### src/rtl/swd_pkg.sv
// rtl/swd_pkg.sv - shared SWD phase encodings, phase lengths and acknowledge codes
package swd_pkg;

   // Phase encoding as seen on the phase output.
   typedef enum logic [2:0] {
      PH_IDLE = 3'd0,
      PH_REQ  = 3'd1,
      PH_TRN1 = 3'd2,
      PH_ACK  = 3'd3,
      PH_TRN2 = 3'd4,
      PH_DATA = 3'd5,
      PH_PAR  = 3'd6,
      PH_TRN3 = 3'd7
   } phase_e;

   // Fixed phase lengths in SWCLK bits; turnaround length is a top-level parameter.
   localparam int REQ_BITS  = 8;
   localparam int ACK_BITS  = 3;
   localparam int DATA_BITS = 32;
   localparam int PAR_BITS  = 1;

   // Acknowledge codes returned by the target.
   localparam logic [2:0] ACK_OK    = 3'b001;
   localparam logic [2:0] ACK_WAIT  = 3'b010;
   localparam logic [2:0] ACK_FAULT = 3'b100;

   // Host owns SWDIO during the request and, for writes, during data and parity.
   function automatic logic host_drives(input phase_e ph, input logic rnw);
      return (ph == PH_REQ) || (((ph == PH_DATA) || (ph == PH_PAR)) && !rnw);
   endfunction

endpackage

### src/rtl/swd_bit_cnt.sv
// rtl/swd_bit_cnt.sv - 4-bit synchronous counter slice with clear, enable and carry-out
module swd_bit_cnt (
   input  logic       clk_i,
   input  logic       clr_n_i,
   input  logic       sclr_i,
   input  logic       en_i,
   output logic [3:0] q_o,
   output logic       co_o
);

   logic [3:0] cnt_q;
   logic [3:0] cnt_d;

   // Synchronous clear wins over enable so a phase change always restarts at zero.
   always_comb begin
      cnt_d = cnt_q;
      if (sclr_i) begin
         cnt_d = 4'd0;
      end else if (en_i) begin
         cnt_d = cnt_q + 4'd1;
      end
   end

   // Count register with asynchronous clear.
   always_ff @(posedge clk_i or negedge clr_n_i) begin
      if (!clr_n_i) begin
         cnt_q <= 4'd0;
      end else begin
         cnt_q <= cnt_d;
      end
   end

   assign q_o  = cnt_q;
   // Carry enables the next slice on the increment that wraps this one.
   assign co_o = en_i && (cnt_q == 4'hF);

endmodule

### src/rtl/swd_phase_ctrl.sv
// rtl/swd_phase_ctrl.sv - SWD transaction phase sequencer driving direction and shift strobes
module swd_phase_ctrl #(
   parameter int         TRN_CYCLES = 1,
   parameter logic [2:0] ACK_OK     = swd_pkg::ACK_OK
) (
   input  logic       clk_i,
   input  logic       clr_n_i,
   input  logic       bit_tick_i,
   input  logic       start_i,
   input  logic       rnw_i,
   input  logic [2:0] ack_i,
   output logic       busy_o,
   output logic [2:0] phase_o,
   output logic [5:0] bit_idx_o,
   output logic       swdio_oe_o,
   output logic       shift_en_o,
   output logic       done_o,
   output logic [2:0] status_o
);

   import swd_pkg::*;

   phase_e     phase_q, phase_d;
   logic       rnw_q, rnw_d;
   logic       busy_q, busy_d;
   logic       oe_q, oe_d;
   logic       done_q, done_d;
   logic [2:0] status_q, status_d;

   logic [7:0] cnt;
   logic [7:0] last_idx;
   logic       last_bit;
   logic       cnt_sclr;
   logic       cnt_en;
   logic       cnt_lo_co;
   logic       cnt_hi_co_unused;

   // Two cascaded 4-bit slices form the 8-bit in-phase bit counter.
   swd_bit_cnt u_cnt_lo (
      .clk_i   (clk_i),
      .clr_n_i (clr_n_i),
      .sclr_i  (cnt_sclr),
      .en_i    (cnt_en),
      .q_o     (cnt[3:0]),
      .co_o    (cnt_lo_co)
   );

   swd_bit_cnt u_cnt_hi (
      .clk_i   (clk_i),
      .clr_n_i (clr_n_i),
      .sclr_i  (cnt_sclr),
      .en_i    (cnt_lo_co),
      .q_o     (cnt[7:4]),
      .co_o    (cnt_hi_co_unused)
   );

   // Index of the final bit of the current phase.
   always_comb begin
      last_idx = 8'd0;
      case (phase_q)
         PH_REQ:                    last_idx = 8'(REQ_BITS - 1);
         PH_TRN1, PH_TRN2, PH_TRN3: last_idx = 8'(TRN_CYCLES - 1);
         PH_ACK:                    last_idx = 8'(ACK_BITS - 1);
         PH_DATA:                   last_idx = 8'(DATA_BITS - 1);
         PH_PAR:                    last_idx = 8'(PAR_BITS - 1);
         default:                   last_idx = 8'd0;
      endcase
   end

   assign last_bit = (cnt == last_idx);

   // Next-state: accept in IDLE, otherwise advance one bit per tick and hop phase on the last bit.
   always_comb begin
      phase_d  = phase_q;
      rnw_d    = rnw_q;
      status_d = status_q;
      done_d   = 1'b0;
      cnt_sclr = 1'b0;
      cnt_en   = bit_tick_i && (phase_q != PH_IDLE);
      if (phase_q == PH_IDLE) begin
         // Counter held at zero, so a tick coinciding with start is not a REQ bit.
         cnt_sclr = 1'b1;
         if (start_i) begin
            phase_d = PH_REQ;
            rnw_d   = rnw_i;
         end
      end else if (bit_tick_i && last_bit) begin
         cnt_sclr = 1'b1;
         case (phase_q)
            PH_REQ:  phase_d = PH_TRN1;
            PH_TRN1: phase_d = PH_ACK;
            PH_ACK: begin
               status_d = ack_i;
               if (ack_i != ACK_OK) begin
                  phase_d = PH_TRN3;
               end else if (rnw_q) begin
                  phase_d = PH_DATA;
               end else begin
                  phase_d = PH_TRN2;
               end
            end
            PH_TRN2: phase_d = PH_DATA;
            PH_DATA: phase_d = PH_PAR;
            PH_PAR:  phase_d = rnw_q ? PH_TRN3 : PH_IDLE;
            default: phase_d = PH_IDLE;
         endcase
         done_d = (phase_d == PH_IDLE);
      end
      busy_d = (phase_d != PH_IDLE);
      oe_d   = host_drives(phase_d, rnw_d);
   end

   // State and registered outputs; reset aborts any transaction without a done pulse.
   always_ff @(posedge clk_i or negedge clr_n_i) begin
      if (!clr_n_i) begin
         phase_q  <= PH_IDLE;
         rnw_q    <= 1'b0;
         busy_q   <= 1'b0;
         oe_q     <= 1'b0;
         done_q   <= 1'b0;
         status_q <= 3'b000;
      end else begin
         phase_q  <= phase_d;
         rnw_q    <= rnw_d;
         busy_q   <= busy_d;
         oe_q     <= oe_d;
         done_q   <= done_d;
         status_q <= status_d;
      end
   end

   assign busy_o     = busy_q;
   assign phase_o    = phase_q;
   assign bit_idx_o  = cnt[5:0];
   assign swdio_oe_o = oe_q;
   assign done_o     = done_q;
   assign status_o   = status_q;
   assign shift_en_o = bit_tick_i && ((phase_q == PH_REQ) || (phase_q == PH_ACK) ||
                                      (phase_q == PH_DATA) || (phase_q == PH_PAR));

endmodule

### config.mk
export PLATFORM = ihp-sg13g2
export DESIGN_NAME = swd_phase_ctrl
export DESIGN_NICKNAME = d
export VERILOG_FILES = /design/src/rtl/swd_pkg.sv /design/src/rtl/swd_bit_cnt.sv /design/src/rtl/swd_phase_ctrl.sv
export SDC_FILE = /design/constraint.sdc
export NUM_CORES = 1
export LEC_CHECK = 0
export ABC_AREA = 0
export BUFFER_PORTS_ARGS = -buffer_cell sg13g2_buf_4
export CAP_MARGIN = 20
export CORE_MARGIN = 30
export CORE_UTILIZATION = 45
export DETAILED_ROUTE_END_ITERATION = 10
export PLACE_DENSITY = 0.69
export SLEW_MARGIN = 20
export SYNTH_ARGS = -nofsm -noshare
export SYNTH_HDL_FRONTEND = slang
export SYNTH_SLANG_ARGS = --single-unit
export TNS_END_PERCENT = 50
### constraint.sdc
create_clock -name clk_i -period 1.6 [get_ports clk_i]
set_clock_uncertainty 0.1 [all_clocks]
set_input_delay 0.32 -clock clk_i [delete_from_list [all_inputs] [get_ports clk_i]]
set_output_delay 0.32 -clock clk_i [all_outputs]
set_load 0.03 [all_outputs]
==> parameters.txt <==
Parameter                              Value

CTS
  Clock buffers created by TritonCTS ... 5
  Post-CTS Setup Bufs ... 0
  Clock buffer depth ... 2
  Clock tree from TritonCTS ... done
  Clock latency of the later-clocked register in the worst-skew pair ... 0.19 ns
  Count of hold-fix buffers inserted at cts ... 0
  CTS sink cnt ... 18
  Clk pin slew, worst setup/hold paths ... roughly 0.05 ns
  Clk Tree Root Cell ... sg13g2_buf_2
  Level count of the clock H-tree ... 2
  Number of gates resized after CTS ... 0

Power
  Total chip power ... around 1.9 mW
  Static Leakage ... approximately 120 nW
  Power density over cell area ... 869.2 nW/um^2
  Worst ir drop on vdd ... roughly 4.4 mV

Worst setup path
  Ordered cell list for the critical path ... buf_1 > nand2_1 > xor2_1 > nor2_1 > buf_4
  Largest incremental delay on the critical path ... 0.24 ns
  Critical path's slowest cell ... sg13g2_dfrbpq_1
  Critical Path Sink Type ... output pin
  Crit Path Category ... reg -> out
  Crit-path max FO ... 8
  Data arrival time of the critical path ... 0.99 ns
  Crit path required time ... 1.18 ns
  Crit path launch type ... flip-flop
  Worst reg2reg setup slack ... 0.22 ns

Synthesis
  Total of flip-flops plus latches after synthesis ... 18
  Synthesized netlist net count ... ~120
  Commonest cells post-synth ... sg13g2_dfrbpq_1, sg13g2_nor2_1, sg13g2_buf_1, sg13g2_inv_1, sg13g2_nand2_1
  Mapped Cells ... 107
  Area share of the leading cell type in the synthesized netlist ... 48.03%
  Predominant post-synthesis flop cell ... sg13g2_dfrbpq_1
  Cells taking the most area after synthesis ... sg13g2_dfrbpq_1, sg13g2_nor2_1, sg13g2_mux2_1
  Library cells used by synthesis ... 31
  Summed instance area of the synthesized netlist ... 1836 um^2
  Yosys warning count ... 1
  Most instantiated library cell after synthesis ... sg13g2_dfrbpq_1
  Synthesized area per cell ... 17.16 um^2
  Most area-hungry cell type in the Yosys netlist ... sg13g2_dfrbpq_1
  Post-synthesis sequential area ratio ... between 40% and 50%

Global route
  Maximum number of pins on one net before global-route repair ... 9
  Leftover overflow at the end of global routing ... 0
  Number of antenna violations at the first check in global routing ... 0
  Number of global-route vias before repair ... between 700 and 800
  Overall Global Routing Usage ... 3.067%
  Global-route wire length before repair ... 5119 um

Routing
  Vias per cell ... around 5.8
  Total wire length ... 3365 um
  First-iteration detailed-routing DRC count ... 28
  Routed length per placed instance ... 25.30 um
  Final antenna-violating net count ... 0
  Number of detailed-route iterations in the first pass ... 4
  DRC ... 0
  Vias after detailed routing ... about 800

Floorplan
  Initial Utilization ... 47.92%
  Std-Cell Core Area ... 3832 um^2
  Standard-cell row count ... 16
  Die Y ... between 100 and 150 um
  Die Outline Area ... 15350 um^2
  I/O pin cnt ... 24
  Die extent in x ... ~120 um
  # Taps ... 0

Placed design
  HPWL after detailed placement ... 2795 um
  Final weighted congestion in routability-driven placement ... 0.5158
  Number of buffers added on ports ... 23

Finish
  Final net count ... 141
  Area growth from synthesis to layout ... 16.60%
  Share of cells above drive strength 1 ... 25.56%
  Total inserted antenna cells ... 0
  Number of fillers in the final layout ... between 200 and 250

Timing
  Unrepaired setup endpoints after global routing ... no
  Tightest hold margin ... 0.2144 ns
  Min Tclk post-route ... 1.407 ns
  Number of max-fanout violations in the final report ... 0
  Final-report max-slew violation count ... 0
  Slew at the pin with the worst max-slew slack ... 0.2302 ns
  Hold violation total from the final report ... 0
  Final setup fails ... 0
  Highest clock rate ... 710.6 MHz
  Summed negative setup slack over all endpoints ... 0 ns
  Worst-case headroom to the max-slew limit ... 90.82%
  Tcrit/Tclk final ... ~88%

Min path
  Type of the tightest min-delay check ... in -> async

Job
  Max-Cap Viols ... 0

Status
  Run status ... completed
-- metal layers --
layer	up-vias	track usage (%)	routed length, um
Metal5	-	0	0
Metal4	0	0	34
Metal3	10	4.976	1481
Metal2	347	7.583	1850
Metal1	420	-	-
-- kinds of logic (layout without fill, tap and decap cells) --
kind of cell	after synthesis	count (layout)	synth area share (%)
and+or+nand+nor	52	52	26.58
DFF	18	18	48.03
buffers and inverters	15	41	8.400
xor gates and xnor gates	9	9	7.115
AOI/OAI and AO/OA	8	8	4.937
muxes	5	5	4.941
-- power breakdown --
group / internal, mW / total (mW) / switching (mW)
Clock: 0.0657 / 0.160 / 0.0947
Sequential: 0.830 / 0.941 / 0.111
Combinational: 0.356 / 0.760 / 0.403
-- path summary, 6_finish.rpt --
check                            start         endpoint  depth (start not counted)
min                            clr_n_i  u_cnt_hi.q_o[2]                          1
max reg2reg                 phase_o[0]       swdio_oe_o                          7
min reg2reg                status_o[1]      status_o[1]                          1
max in group asynchronous      clr_n_i      status_o[2]                          2
min in group clk_i            ack_i[2]      status_o[2]                          2
max                         phase_o[2]       shift_en_o                          5
-- registers in the layout (all words and copies together) (netlist names) --
| register | cells |
|---|---|
| u_cnt_lo.q_o | 4 |
| swdio_oe_o | 1 |
| status_o | 3 |
| done_o | 1 |
| u_cnt_hi.q_o | 4 |
| phase_o | 3 |
| rnw_q | 1 |
| busy_o | 1 |
-- metrics by stage --
step / setup WS (ns) / util [%] / cells / instance area, um^2
finish: 0.1926 / 55.87 / 133 / 2141
CTS: 0.1749 / 55.87 / 133 / 2141
global placement: 0.1458 / 54.40 / 126 / 2085
global route: 0.09280 / 55.87 / 133 / 2141
detailed placement: 0.1257 / 54.40 / 126 / 2085
floorplan: 0.2159 / - / 107 / 1836
-- layout make-up --
type	instances	area, um^2	area share (%)
clock inverters	2	10.89	0.5085
multi-input cells	74	800.2	37.37
flip-flops and latches	18	881.8	41.19
inverters	6	32.66	1.525
clock buffers	5	45.36	2.119
repair buffers	28	370.1	17.29
-- critical path, delay by kind of cell, from the launching register on --
family	cells	cell delay (ns)
buffers and inverters	2	0.29
flip-flops	1	0.24
AND/OR/NAND/NOR	2	0.16
XOR/XNOR	1	0.11
-- cell usage in the layout, fill, tap and decap left out --
| master | count |
|---|---|
| sg13g2_buf_4 | 23 |
| sg13g2_dfrbpq_1 | 18 |
| sg13g2_nor2_1 | 13 |
| sg13g2_inv_1 | 8 |
| sg13g2_nand2_1 | 6 |
| sg13g2_nand3_1 | 5 |
| sg13g2_mux2_1 | 5 |
| sg13g2_xnor2_1 | 5 |
| sg13g2_buf_2 | 5 |
| sg13g2_buf_1 | 5 |
| sg13g2_nand4_1 | 4 |
| sg13g2_or2_1 | 4 |
| sg13g2_xor2_1 | 4 |
| sg13g2_nor2b_1 | 3 |
| sg13g2_and2_1 | 3 |
| sg13g2_or4_1 | 2 |
| sg13g2_or3_1 | 2 |
| sg13g2_nor3_1 | 2 |
| sg13g2_nand2b_1 | 2 |
| sg13g2_a22oi_1 | 2 |
| sg13g2_o21ai_1 | 2 |
| sg13g2_and4_2 | 2 |
| sg13g2_nand3b_1 | 1 |
| sg13g2_a21o_1 | 1 |
| sg13g2_a21oi_2 | 1 |
| sg13g2_and3_1 | 1 |
| sg13g2_and2_2 | 1 |
| sg13g2_a21oi_1 | 1 |
| sg13g2_a21o_2 | 1 |
| sg13g2_or2_2 | 1 |
Power figures use the tool's default switching activity.
